The PDK used here is ASAP7 with modified .lib files: the timing, capacitance and power values were changed, while the .lef, .gds and wire RC files are unchanged. All results below are for the modified .lib, and differ from what the original PDK gives.

<file path="src/rtl/lsu_mem_arbiter.sv">
// Two-master arbiter sharing one memory port between the LSU and an external master.
// One access in flight at a time; alternating priority on contention; timeout abort sets a sticky err.
module lsu_mem_arbiter #(
    parameter int unsigned TIMEOUT = 16
) (
    input  logic        clk,
    input  logic        rst,
    input  logic        core_cs,
    input  logic        core_wr,
    input  logic [3:0]  core_mask,
    input  logic [31:0] core_addr,
    input  logic [31:0] core_wdata,
    output logic        core_stall,
    output logic [31:0] core_rdata,
    input  logic        ext_req,
    input  logic        ext_wr,
    input  logic [3:0]  ext_mask,
    input  logic [31:0] ext_addr,
    input  logic [31:0] ext_wdata,
    output logic        ext_done,
    output logic [31:0] ext_rdata,
    output logic        mem_cs,
    output logic        mem_wr,
    output logic [3:0]  mem_mask,
    output logic [31:0] mem_addr,
    output logic [31:0] mem_wdata,
    input  logic        mem_ack,
    input  logic [31:0] mem_rdata,
    output logic        err,
    output logic [2:0]  dbg_state
);

    typedef enum logic [2:0] {
        IDLE      = 3'd0,
        CORE_BUSY = 3'd1,
        CORE_DONE = 3'd2,
        EXT_BUSY  = 3'd3,
        EXT_DONE  = 3'd4
    } state_t;

    localparam logic       GRANT_CORE = 1'b0;
    localparam logic       GRANT_EXT  = 1'b1;
    localparam logic [7:0] WAIT_LIMIT = 8'(TIMEOUT - 1);

    // Handshakes: the core holds core_cs low with stable fields until it sees
    // core_stall low (one cycle, data in core_rdata); the external master holds
    // ext_req high with stable fields until ext_done pulses (data in ext_rdata).
    // Requests still asserted during a DONE cycle are treated as new requests.

    state_t      state, state_next;
    logic        last_grant;
    logic [7:0]  wait_cnt;
    logic        issue, issue_ext, finish, abort, busy;
    logic [31:0] resp_data;

    assign busy       = (state == CORE_BUSY) || (state == EXT_BUSY);
    assign core_stall = !core_cs && (state != CORE_DONE);
    assign ext_done   = (state == EXT_DONE);
    assign dbg_state  = state;

    always_comb begin
        state_next = state;
        issue      = 1'b0;
        issue_ext  = 1'b0;
        finish     = 1'b0;
        abort      = 1'b0;
        resp_data  = '0;
        case (state)
            IDLE: begin
                // Core wins unless the external master is also waiting and the core went last.
                if (!core_cs && (!ext_req || last_grant == GRANT_EXT)) begin
                    issue      = 1'b1;
                    state_next = CORE_BUSY;
                end else if (ext_req) begin
                    issue      = 1'b1;
                    issue_ext  = 1'b1;
                    state_next = EXT_BUSY;
                end
            end
            CORE_BUSY, EXT_BUSY: begin
                if (mem_ack) begin
                    finish    = 1'b1;
                    resp_data = mem_wr ? mem_rdata : 32'h0;
                end else if (wait_cnt == WAIT_LIMIT) begin
                    abort = 1'b1;
                end
                if (finish || abort) begin
                    state_next = (state == CORE_BUSY) ? CORE_DONE : EXT_DONE;
                end
            end
            CORE_DONE, EXT_DONE: state_next = IDLE;
            default:             state_next = IDLE;
        endcase
    end

    always_ff @(posedge clk) begin
        if (!rst) begin
            state      <= IDLE;
            mem_cs     <= 1'b1;
            mem_wr     <= 1'b1;
            mem_mask   <= '0;
            mem_addr   <= '0;
            mem_wdata  <= '0;
            core_rdata <= '0;
            ext_rdata  <= '0;
            err        <= 1'b0;
            wait_cnt   <= '0;
            last_grant <= GRANT_EXT;
        end else begin
            state <= state_next;
            if (issue) begin
                mem_cs     <= 1'b0;
                mem_wr     <= issue_ext ? ext_wr    : core_wr;
                mem_mask   <= issue_ext ? ext_mask  : core_mask;
                mem_addr   <= issue_ext ? ext_addr  : core_addr;
                mem_wdata  <= issue_ext ? ext_wdata : core_wdata;
                wait_cnt   <= '0;
                last_grant <= issue_ext ? GRANT_EXT : GRANT_CORE;
            end else if (finish || abort) begin
                mem_cs <= 1'b1;
                if (state == CORE_BUSY) begin
                    core_rdata <= resp_data;
                end else begin
                    ext_rdata <= resp_data;
                end
                if (abort) begin
                    err <= 1'b1;
                end
            end else if (busy) begin
                wait_cnt <= wait_cnt + 8'd1;
            end
        end
    end

endmodule

</file>
<file path="config.mk">
export PLATFORM = asap7
export DESIGN_NAME = lsu_mem_arbiter
export DESIGN_NICKNAME = d
export VERILOG_FILES = /design/src/rtl/lsu_mem_arbiter.sv
export SDC_FILE = /design/constraint.sdc
export NUM_CORES = 1
export LEC_CHECK = 0
export ABC_AREA = 1
export BUFFER_PORTS_ARGS = -buffer_cell BUFx2_ASAP7_75t_R
export CORE_ASPECT_RATIO = 0.75
export CORE_MARGIN = 1
export CORE_UTILIZATION = 52
export CORNER = WC
export CTS_CLUSTER_DIAMETER = 15
export DETAILED_ROUTE_END_ITERATION = 7
export GPL_ROUTABILITY_DRIVEN = 0
export GPL_TIMING_DRIVEN = 0
export PLACE_DENSITY = 0.81
export SETUP_SLACK_MARGIN = 30.0
export SYNTH_ARGS = -nofsm -noshare
export SYNTH_HDL_FRONTEND = slang
export SYNTH_SLANG_ARGS = --single-unit
export TNS_END_PERCENT = 30
export WC_NLDM_LIB_FILES = /design/modified/asap7sc7p5t_AO_RVT_SS_nldm_211120.lib /design/modified/asap7sc7p5t_INVBUF_RVT_SS_nldm_220122.lib /design/modified/asap7sc7p5t_OA_RVT_SS_nldm_211120.lib /design/modified/asap7sc7p5t_SIMPLE_RVT_SS_nldm_211120.lib /design/modified/asap7sc7p5t_SEQ_RVT_SS_nldm_220123.lib
</file>
<file path="constraint.sdc">
# times in ps, capacitances in fF
create_clock -name clk -period 615 [get_ports clk]
set_input_delay 0 -clock clk [delete_from_list [all_inputs] [get_ports clk]]
set_output_delay 0 -clock clk [all_outputs]
set_load 3 [all_outputs]
</file>
<file path="asap7_excerpts/config.mk">
# From asap7/config.mk (excerpt)
# A value set with ?= is a default, which the design's own settings replace.
export DONT_USE_CELLS          = *x1p*_ASAP7* *xp*_ASAP7*
export DONT_USE_CELLS          += SDF* ICG*
export IO_PLACER_H             ?= M4
export IO_PLACER_V             ?= M5
export PLACE_DENSITY ?= 0.60
export MIN_ROUTING_LAYER       ?= M2
export MIN_CLK_ROUTING_LAYER   ?= M4
export MAX_ROUTING_LAYER       ?= M7
</file>
<file path="asap7_excerpts/tech.lef">
# From asap7/lef/asap7_tech_1x_201209.lef (excerpt)
LAYER M1
  TYPE ROUTING ;
  DIRECTION VERTICAL ;
  PITCH 0.036 ;
  WIDTH 0.018 ;
END M1
LAYER M2
  TYPE ROUTING ;
  DIRECTION HORIZONTAL ;
  WIDTH 0.018 ;
  PITCH 0.045 0.036 ;
END M2
LAYER M3
  TYPE ROUTING ;
  DIRECTION VERTICAL ;
  PITCH 0.036 ;
  WIDTH 0.018 ;
END M3
LAYER M4
  TYPE ROUTING ;
  DIRECTION HORIZONTAL ;
  PITCH 0.048 ;
  WIDTH 0.024 ;
END M4
LAYER M5
  TYPE ROUTING ;
  DIRECTION VERTICAL ;
  PITCH 0.048 ;
  WIDTH 0.024 ;
END M5
LAYER M6
  TYPE ROUTING ;
  DIRECTION HORIZONTAL ;
  PITCH 0.064 ;
  WIDTH 0.032 ;
END M6
LAYER M7
  TYPE ROUTING ;
  DIRECTION VERTICAL ;
  PITCH 0.064 ;
  WIDTH 0.032 ;
  TYPE ROUTING ;
  DIRECTION VERTICAL ;
END M7
# From asap7/lef/asap7sc7p5t_28_R_1x_220121a.lef (excerpt)
SITE asap7sc7p5t
  CLASS CORE ;
  SIZE 0.054 BY 0.270 ;
END asap7sc7p5t
</file>
<file path="asap7_excerpts/setRC.tcl">
# From asap7/setRC.tcl (excerpt)
# kohm/um and fF/um, for estimates until the routed wires are extracted.
set_layer_rc -layer M2 -resistance 4.62311E-02 -capacitance 1.84542E-01
set_layer_rc -layer M3 -resistance 3.63251E-02 -capacitance 1.53955E-01
set_layer_rc -layer M4 -resistance 2.03083E-02 -capacitance 1.89434E-01
set_layer_rc -layer M5 -resistance 1.93005E-02 -capacitance 1.71593E-01
set_layer_rc -layer M6 -resistance 1.18619E-02 -capacitance 1.76146E-01
set_layer_rc -layer M7 -resistance 1.25311E-02 -capacitance 1.47030E-01
set_wire_rc -signal -resistance 3.23151E-02 -capacitance 1.73323E-01
set_wire_rc -clock -resistance 5.13971E-02 -capacitance 1.44549E-01
</file>
<file path="asap7_excerpts/modified/cells.lib">
/* Modified .lib (not the original ASAP7 values) */
/* An excerpt, not the whole library; the values are the modified ones that the flow read. Cells:
   for some kinds of gate, the type with the most total area after synthesis. It also covers part of
   the worst setup path after synthesis. Delay tables are given for some arcs of that path, cut to
   the rows and columns near its slews and loads. Further tables are examples, with their first few
   index points only. All files have the units and conditions of the first. Everything else is left
   out. */
/* /design/modified/asap7sc7p5t_AO_RVT_SS_nldm_211120.lib (modified) */
library (asap7sc7p5t_AO_RVT_SS_nldm_211120) {
  delay_model : table_lookup;
  capacitive_load_unit (1,ff);
  leakage_power_unit : "1pW";
  time_unit : "1ps";
  voltage_unit : "1V";
  nom_voltage : 0.63;
  lu_table_template (delay_template_7x7_x1) {
    variable_1 : input_net_transition;
    variable_2 : total_output_net_capacitance;
  }
  cell (AOI21x1_ASAP7_75t_R) {
    area : 0.11664;
    leakage_power () {
      value : 1428.93;
    }
    pin (Y) {
      direction : output;
      function : "(!A1 * !B) + (!A2 * !B)";
      timing () {
        related_pin : "A1";
        timing_sense : negative_unate;
        timing_type : combinational;
        cell_rise (delay_template_7x7_x1) {
          index_1 ("5, 10");
          index_2 ("0.36, 0.72, 1.44");
          values ( \
            "16.6214, 20.0137, 26.5454", \
            "18.2621, 21.6791, 28.3053" \
          );
        }
      }
    }
    pin (A1) {
      direction : input;
      capacitance : 0.905916;
      rise_capacitance : 0.898313;
      fall_capacitance : 0.905916;
    }
    pin (A2) {
      direction : input;
      capacitance : 0.77911;
      rise_capacitance : 0.77911;
      fall_capacitance : 0.777131;
    }
    pin (B) {
      direction : input;
      capacitance : 0.938388;
      rise_capacitance : 0.938388;
      fall_capacitance : 0.936531;
    }
  }
}
/* /design/modified/asap7sc7p5t_INVBUF_RVT_SS_nldm_220122.lib (modified) */
library (asap7sc7p5t_INVBUF_RVT_SS_nldm_211120) {
  lu_table_template (delay_template_7x7_x1) {
    variable_1 : input_net_transition;
    variable_2 : total_output_net_capacitance;
  }
  cell (BUFx2_ASAP7_75t_R) {
    area : 0.0729;
    leakage_power () {
      value : 1678.45;
    }
    pin (Y) {
      direction : output;
      function : "A";
    }
    pin (A) {
      direction : input;
      capacitance : 0.44572;
      rise_capacitance : 0.44572;
      fall_capacitance : 0.44561;
    }
  }
  cell (BUFx6f_ASAP7_75t_R) {
    area : 0.1458;
    pin (Y) {
      direction : output;
      function : "A";
      timing () {
        related_pin : "A";
        timing_sense : positive_unate;
        timing_type : combinational;
        cell_rise (delay_template_7x7_x1) {
          index_1 ("40, 80, 160, 320");
          index_2 ("2.88, 5.76, 11.52");
          values ( \
            "40.1955, 44.7863, 53.1006", \
            "51.6147, 56.4447, 64.8771", \
            "67.7137, 72.937, 81.625", \
            "88.8979, 95.1555, 104.504" \
          );
        }
      }
    }
    pin (A) {
      direction : input;
      capacitance : 0.984931;
      rise_capacitance : 0.984931;
      fall_capacitance : 0.983858;
    }
  }
  cell (INVx1_ASAP7_75t_R) {
    area : 0.04374;
    leakage_power () {
      value : 480.867;
    }
    pin (Y) {
      direction : output;
      function : "!A";
      timing () {
        related_pin : "A";
        timing_sense : negative_unate;
        timing_type : combinational;
        cell_fall (delay_template_7x7_x1) {
          index_1 ("40, 80");
          index_2 ("0.72, 1.44");
          values ( \
            "32.8721, 43.0663", \
            "44.331, 59.0265" \
          );
        }
      }
    }
    pin (A) {
      direction : input;
      capacitance : 0.463013;
      rise_capacitance : 0.463013;
      fall_capacitance : 0.46249;
    }
  }
}
/* /design/modified/asap7sc7p5t_OA_RVT_SS_nldm_211120.lib (modified) */
library (asap7sc7p5t_OA_RVT_SS_nldm_211120) {
  lu_table_template (delay_template_7x7_x1) {
    variable_1 : input_net_transition;
    variable_2 : total_output_net_capacitance;
  }
  power_lut_template (power_template_7x7_x1) {
    variable_1 : input_transition_time;
    variable_2 : total_output_net_capacitance;
  }
  cell (OAI21x1_ASAP7_75t_R) {
    area : 0.11664;
    leakage_power () {
      value : 2329.24;
    }
    pin (Y) {
      direction : output;
      function : "(!A1 * !A2) + (!B)";
      timing () {
        related_pin : "A2";
        timing_sense : negative_unate;
        timing_type : combinational;
        cell_rise (delay_template_7x7_x1) {
          index_1 ("40, 80");
          index_2 ("1.44, 2.88, 5.76");
          values ( \
            "33.3575, 44.6894, 66.2496", \
            "41.4763, 54.9108, 78.2753" \
          );
        }
      }
      internal_power () {
        related_pin : "B";
        when : "(!A1 * A2)";
        rise_power (power_template_7x7_x1) {
          index_1 ("5, 10, 20");
          index_2 ("0.72, 1.44");
          values ( \
            "0.525832, 0.532411", \
            "0.516486, 0.523051", \
            "0.503881, 0.512724" \
          );
        }
      }
    }
    pin (A1) {
      direction : input;
      capacitance : 0.997393;
      rise_capacitance : 0.997393;
      fall_capacitance : 0.987926;
    }
    pin (A2) {
      direction : input;
      capacitance : 0.848136;
      rise_capacitance : 0.848136;
      fall_capacitance : 0.846324;
    }
    pin (B) {
      direction : input;
      capacitance : 1.13253;
      rise_capacitance : 1.13164;
      fall_capacitance : 1.13253;
    }
  }
}
/* /design/modified/asap7sc7p5t_SIMPLE_RVT_SS_nldm_211120.lib (modified) */
library (asap7sc7p5t_SIMPLE_RVT_SS_nldm_211120) {
  lu_table_template (delay_template_7x7_x1) {
    variable_1 : input_net_transition;
    variable_2 : total_output_net_capacitance;
  }
  power_lut_template (power_template_7x7_x1) {
    variable_1 : input_transition_time;
    variable_2 : total_output_net_capacitance;
  }
  cell (AND4x1_ASAP7_75t_R) {
    area : 0.10206;
    leakage_power () {
      value : 1009.88;
    }
    pin (Y) {
      direction : output;
      function : "(A * B * C * D)";
      timing () {
        related_pin : "A";
        timing_sense : positive_unate;
        timing_type : combinational;
        cell_rise (delay_template_7x7_x1) {
          index_1 ("5, 10, 20");
          index_2 ("0.72, 1.44, 2.88");
          values ( \
            "63.0841, 73.5725, 91.3709", \
            "64.7561, 75.2071, 92.8727", \
            "68.5346, 78.9948, 96.6848" \
          );
        }
      }
    }
    pin (A) {
      direction : input;
      capacitance : 0.475632;
      rise_capacitance : 0.475067;
      fall_capacitance : 0.475632;
    }
    pin (B) {
      direction : input;
      capacitance : 0.439409;
      rise_capacitance : 0.439409;
      fall_capacitance : 0.431834;
    }
    pin (C) {
      direction : input;
      capacitance : 0.436286;
      rise_capacitance : 0.436286;
      fall_capacitance : 0.427392;
    }
    pin (D) {
      direction : input;
      capacitance : 0.452774;
      rise_capacitance : 0.452774;
      fall_capacitance : 0.44273;
    }
  }
  cell (NAND2x1_ASAP7_75t_R) {
    area : 0.08748;
    leakage_power () {
      value : 948.507;
    }
    pin (Y) {
      direction : output;
      function : "(!A) + (!B)";
      timing () {
        related_pin : "A";
        timing_sense : negative_unate;
        timing_type : combinational;
        cell_rise (delay_template_7x7_x1) {
          index_1 ("40, 80, 160");
          index_2 ("0.72, 1.44, 2.88");
          values ( \
            "49.2261, 59.2281, 76.6537", \
            "66.4649, 80.1162, 102.508", \
            "90.2913, 109.021, 139.469" \
          );
        }
      }
    }
    pin (A) {
      direction : input;
      capacitance : 0.952646;
      rise_capacitance : 0.952646;
      fall_capacitance : 0.919193;
    }
    pin (B) {
      direction : input;
      capacitance : 0.952177;
      rise_capacitance : 0.952083;
      fall_capacitance : 0.952177;
    }
  }
  cell (NOR2x1_ASAP7_75t_R) {
    area : 0.08748;
    leakage_power () {
      value : 1271.38;
    }
    pin (Y) {
      direction : output;
      function : "(!A * !B)";
      timing () {
        related_pin : "B";
        timing_sense : negative_unate;
        timing_type : combinational;
        cell_fall (delay_template_7x7_x1) {
          index_1 ("10, 20, 40");
          index_2 ("1.44, 2.88");
          values ( \
            "19.6479, 28.66", \
            "24.2941, 33.2745", \
            "32.5101, 42.7514" \
          );
        }
      }
      internal_power () {
        related_pin : "B";
        rise_power (power_template_7x7_x1) {
          index_1 ("5, 10, 20");
          index_2 ("0.72, 1.44, 2.88");
          values ( \
            "0.204132, 0.207103, 0.208734", \
            "0.198659, 0.202222, 0.205203", \
            "0.194243, 0.197142, 0.201593" \
          );
        }
      }
    }
    pin (A) {
      direction : input;
      capacitance : 0.78037;
      rise_capacitance : 0.757866;
      fall_capacitance : 0.78037;
    }
    pin (B) {
      direction : input;
      capacitance : 0.793193;
      rise_capacitance : 0.793193;
      fall_capacitance : 0.791763;
    }
  }
  cell (OR2x2_ASAP7_75t_R) {
    area : 0.08748;
    leakage_power () {
      value : 2456.07;
    }
    pin (Y) {
      direction : output;
      function : "(A) + (B)";
      timing () {
        related_pin : "A";
        timing_sense : positive_unate;
        timing_type : combinational;
        cell_rise (delay_template_7x7_x1) {
          index_1 ("5, 10, 20");
          index_2 ("1.44, 2.88, 5.76");
          values ( \
            "47.9735, 57.7318, 75.3934", \
            "51.4366, 61.1856, 78.9028", \
            "57.9984, 67.7222, 85.3969" \
          );
        }
      }
    }
    pin (A) {
      direction : input;
      capacitance : 0.449382;
      rise_capacitance : 0.441411;
      fall_capacitance : 0.449382;
    }
    pin (B) {
      direction : input;
      capacitance : 0.46248;
      rise_capacitance : 0.46248;
      fall_capacitance : 0.461524;
    }
  }
  cell (XOR2x2_ASAP7_75t_R) {
    area : 0.16038;
    leakage_power () {
      value : 3752.34;
    }
    pin (Y) {
      direction : output;
      function : "(A * !B) + (!A * B)";
      timing () {
        related_pin : "A";
        timing_sense : positive_unate;
        timing_type : combinational;
        when : "!B";
        cell_rise (delay_template_7x7_x1) {
          index_1 ("5, 10, 20");
          index_2 ("1.44, 2.88, 5.76");
          values ( \
            "35.9602, 42.6069, 54.0591", \
            "37.5459, 44.1783, 55.6224", \
            "40.2773, 46.9096, 58.3353" \
          );
        }
      }
    }
    pin (A) {
      direction : input;
      capacitance : 0.8642;
      rise_capacitance : 0.799177;
      fall_capacitance : 0.8642;
    }
    pin (B) {
      direction : input;
      capacitance : 0.919179;
      rise_capacitance : 0.919179;
      fall_capacitance : 0.911015;
    }
  }
}
/* /design/modified/asap7sc7p5t_SEQ_RVT_SS_nldm_220123.lib (modified) */
library (asap7sc7p5t_SEQ_RVT_SS_nldm_220123) {
  lu_table_template (delay_template_7x7) {
    variable_1 : input_net_transition;
    variable_2 : total_output_net_capacitance;
  }
  power_lut_template (passive_power_template_7x1) {
    variable_1 : input_transition_time;
  }
  cell (DFFHQNx1_ASAP7_75t_R) {
    area : 0.2916;
    leakage_power () {
      value : 2927.86;
    }
    pin (QN) {
      direction : output;
      function : "IQN";
      timing () {
        related_pin : "CLK";
        timing_sense : non_unate;
        timing_type : rising_edge;
        cell_fall (delay_template_7x7) {
          index_1 ("5, 10");
          index_2 ("1.44, 2.88, 5.76");
          values ( \
            "91.9293, 107.492, 130.149", \
            "94.0815, 109.66, 132.323" \
          );
        }
      }
    }
    pin (CLK) {
      direction : input;
      capacitance : 0.317113;
      rise_capacitance : 0.317063;
      fall_capacitance : 0.317113;
      internal_power () {
        when : "(!D * !QN)";
        fall_power (passive_power_template_7x1) {
          index_1 ("5, 10, 20");
          values ( \
            "0.595719, 0.592943, 0.587535" \
          );
        }
      }
    }
    pin (D) {
      direction : input;
      capacitance : 0.372555;
      rise_capacitance : 0.372555;
      fall_capacitance : 0.368246;
    }
    ff (IQN,IQNN) {
      clocked_on : "CLK";
      next_state : "!D";
    }
  }
}
</file>
(results with the modified .lib)
-- The excerpt's cells in the synthesized netlist
- instances and area (cell ; number ; area (um2)):
    DFFHQNx1 ; 147 ; 42.865
    OAI21x1 ; 138 ; 16.096
    NOR2x1 ; 127 ; 11.110
    INVx1 ; 179 ; 7.829
    AOI21x1 ; 42 ; 4.899
    BUFx2 ; 45 ; 3.280
    AND4x1 ; 32 ; 3.266
    BUFx6f ; 11 ; 1.604
    NAND2x1 ; 7 ; 0.612
    XOR2x2 ; 1 ; 0.160
    OR2x2 ; 1 ; 0.087
    other types (19) ; 180 ; 22.307
    total ; 910 ; 114.118

-- Slew, load and delay along the worst setup path after synthesis
No wires, ideal clock.
- path type: reg2reg
- launch clock arrival: 0.0 ps
- arcs (cell ; pins ; edges ; input slew (ps) ; load (fF) ; arc delay (ps) ; arrival at the output (ps)):
    DFFHQNx1 ; CLK->QN ; rise->fall ; 0.0 ; 3.42 ; 109.6 ; 109.6
    NAND2x1 ; B->Y ; fall->rise ; 71.4 ; 1.49 ; 68.4 ; 178.0
    INVx1 ; A->Y ; rise->fall ; 78.4 ; 0.92 ; 47.9 ; 225.9
    NAND2x1 ; A->Y ; fall->rise ; 50.8 ; 2.29 ; 75.9 ; 301.8
    NOR3x1 ; A->Y ; rise->fall ; 91.5 ; 1.34 ; 48.9 ; 350.7
    OAI21x1 ; A2->Y ; fall->rise ; 54.2 ; 5.33 ; 67.2 ; 418.0
    BUFx6f ; A->Y ; rise->rise ; 105.9 ; 8.10 ; 65.2 ; 483.2
    NOR2x1 ; B->Y ; rise->fall ; 34.8 ; 1.50 ; 30.8 ; 514.0
    NOR2x2 ; A->Y ; fall->rise ; 34.6 ; 0.37 ; 21.4 ; 535.4
- arrival time: 535.4 ps
- data required time: 579.4 ps
- setup slack: 44.0 ps

(results with the modified .lib)
==> impl_metrics.ini <==
[timing]
hold_viol = 14
fmax_ghz = 1.68
drv_slew = 0
timing.final.crit_share_pct = 96.9
tightest_slew_ps = 235
whs_ps = -9.28
setup_violations = 0
setup_ws_ps = 19.0
fin_worst_skew_ps = 8.52
timing.max_slew.rel_slack_pct = 26.5
rsz0062_at_grt = yes
min_period_ps = 596

[critical_path]
slowest_stage = DFFHQNx1
critPathArrivalTime_ps = 706
critPathLaunchType = register
rr_endpoint = mem_wdata[30]
max_stage_delay_ps = 129
critPathRequiredTime_ps = 725
critPathTopFamily = buffers and inverters
worstSetupEndpointType = register
crit_fanout = 10
cp_num_buf_inv = 2
path_cells = NAND2x2, NOR2x2, AO21x1, BUFx2, BUFx2, OAI22x1
critical_path.most_common_cell = BUFx2
r2r_cells = 6
crit_type = register to register
reg2reg_from = dbg_state[0]
r2r_slack_ps = 19

[drt]
via_per_inst = 6.98
vias = 13712
drtAntennaViolNets = 0
drt_iter0_drc = 235
drt_wl_total_um = 4840
drc = 0
first_pass_iters = 4
avgRoutedWirePerCell_um = 2.46

[layout]
drive_above_1_share_pct = 58.2
utilization_pct = 88.5
final_nets = 2033
finalNonFillerCells = 1965
diodes = 0
final_area_sq_um = 192
area_growth_pct = 67.9

[worst_hold_path]
whs_path_depth = 6
hold_path_class = primary input to register
hp-start = core_wdata[3]
hold_end = mem_wdata[3]

[floorplan]
die_h_um = 14.8
start_util_pct = 52.7
die_w_um = 19.1
dieArea_sq_um = 283
io_pins = 315
rows = 47
core_sq_um = 217

[clock_network]
cts_tree = done
clk_latency_ps = 149
path_clk_slew_ps = 27
htreeDepth = 4
clkSinkCount = 147
cts_buffers = 17
cts.path.max_buffers = 2
cts_root_buf = BUFx4

[pwr]
vdd.ir_drop.worst_uv = 2750
p_leak_nw = 2300
cellPowerDensity_mw_per_mm2 = 5420
design_power_total_mw = 1.04

[yosys]
seq_area_frac_synth_pct = 37.6
yosysUniqueCellTypes = 30
synth_top_area_share_pct = 37.6
syn_area_sq_um = 114
ys_ff_latch = 147
yosysTopAreaCell = DFFHQNx1
yosys-top-cells-area = DFFHQNx1 (38%), OAI21x1 (14%), NOR2x1 (9.7%), OAI22x1 (8.7%), INVx1 (6.9%)
synth.avg_cell_area_sq_um = 0.125
yosysWarnings = 1
syn_nets = 1085
synthCells = 910

[place]
hpwl_um = 2290
dp.cells = 1317
placed_area_sq_um = 140
dp_slack_ps = -5.68
portBuffers = 313

[global_routing]
grt_pass1_wl_um = 5030
grt_pass1_vias = 10115
grt_max_degree = 17
grt.overflow.total = 0
track_usage_pct = 13.7

[job]
maxCapViolCount = 0

[run_status]
status = complete, but fails checks
violations = negative hold slack
==> worst register-to-register path, stage by stage (launching register included) <==
cell	delay [ps]
DFFHQNx1	129
NAND2x2	67
NOR2x2	48
AO21x1	77
BUFx2	83
BUFx2	101
OAI22x1	55
==> routing by layer <==
layer / up-vias / wire length (um) / GRT usage (%)
M3: 1467 / 2500 / 27.1
M6: 2 / 0 / 0
M4: 409 / 547 / 4.38
M7: - / 1 / 0
M5: 2 / 448 / 5.67
M2: 7016 / 1340 / 30.0
M1: 4816 / - / -
==> sequential cells by signal (all words and copies together) (netlist names) <==
register and cells:
mem_cs 1, mem_addr 32, core_rdata 32, mem_wdata 32, mem_mask 4, last_grant 1
err 1, wait_cnt 8, mem_wr 1, ext_rdata 32, dbg_state 3
==> power breakdown <==
group	total, mW	switching (mW)	leakage (nW)	internal, mW
combinational	0.387	0.173	1840	0.212
sequential	0.373	0.0185	364	0.354
clock	0.279	0.0855	98.9	0.193
total	1.04	0.277	2300	0.759
==> kinds of logic after synthesis <==
group,after synthesis,synth area share [%]
AND/OR/NAND/NOR,243,21.1
XOR/XNOR,1,0.141
buffers and inverters,258,13.0
flip-flops,147,37.6
AO/OA/AOI/OAI,261,28.2
==> how the worst max path moves through the flow <==
| stage | startpoint | end | slack [ps] | cells after the start |
|---|---|---|---|---|
| 2_1_floorplan | wait_cnt[4] | ext_rdata[0] | 44 | 8 |
| 3_3_place_gp | dbg_state[2] | mem_addr[24] | -8 | 9 |
| 3_5_place_dp | wait_cnt[4] | ext_rdata[28] | -6 | 8 |
| 4_1_cts | dbg_state[0] | core_rdata[21] | 25 | 7 |
| 5_1_grt | dbg_state[0] | mem_addr[0] | 4 | 8 |
| 6_report | dbg_state[0] | mem_wdata[30] | 19 | 6 |
==> cell usage in the layout (no fill, tap or decap) <==
cell          instances
OR3x1                 1
OA21x2                7
INVx6                 2
AO21x1                5
DFFHQNx1            147
OAI21x1             138
AOI21x1              42
NOR2x1              127
BUFx6f               13
BUFx2               947
BUFx5                 1
AOI211x1              1
AND3x1               37
BUFx4                 3
INVx1               176
AND2x4                1
AND4x1               32
BUFx8                 2
INVx4                 3
INVx5                 4
NAND2x2               4
NOR3x1                5
NAND2x1               4
BUFx12f               6
CKINVDCx5p33          2
BUFx3                35
XOR2x2                1
AND2x2                2
OAI22x1              68
INVx2                 9
NOR3x2                1
BUFx10               16
NOR2x2               28
OR2x2                 1
==> stage by stage <==
stage                     hold WS [ps]  setup TNS [ps]
after CTS                         -109               0
final                            -9.28               0
after detailed placement          51.0            -122
after floorplan                   14.0               0
after global routing             -13.8               0
after global placement            50.2            -209
==> synthesized netlist by cell type (all sizes together) <==
| master | number |
|---|---|
| DFFHQN | 147 |
| OR2 | 1 |
| NOR3 | 6 |
| AOI211 | 1 |
| OAI22 | 68 |
| OR3 | 1 |
| OAI21 | 138 |
| AND4 | 32 |
| AOI21 | 42 |
| BUF | 71 |
| OA21 | 7 |
| AO21 | 5 |
| NOR2 | 155 |
| AND3 | 37 |
| NAND2 | 8 |
| AND2 | 3 |
| XOR2 | 1 |
| INV | 187 |
==> cell type report <==
type,count,area (sq um)
buffer,71,6.82
clock buffer,23,4.77
clock inverter,9,1.36
fill,695,24.9
inverter,187,8.41
multi-input combinational,505,56.6
sequential,147,42.9
tap,94,2.74
timing repair buffer,929,68.0
==> timing repair <==
action / 4_1_cts / 5_1_grt
endpoints found under the hold margin: 136 / 71
cloned: 0 / 0
setup buffers: 7 / 9
endpoints found under the setup margin: 135 / 129
hold buffers: 272 / 328
pin swaps: 5 / 6
resized for setup: 4 / 17
Power figures use the tool's default switching activity.
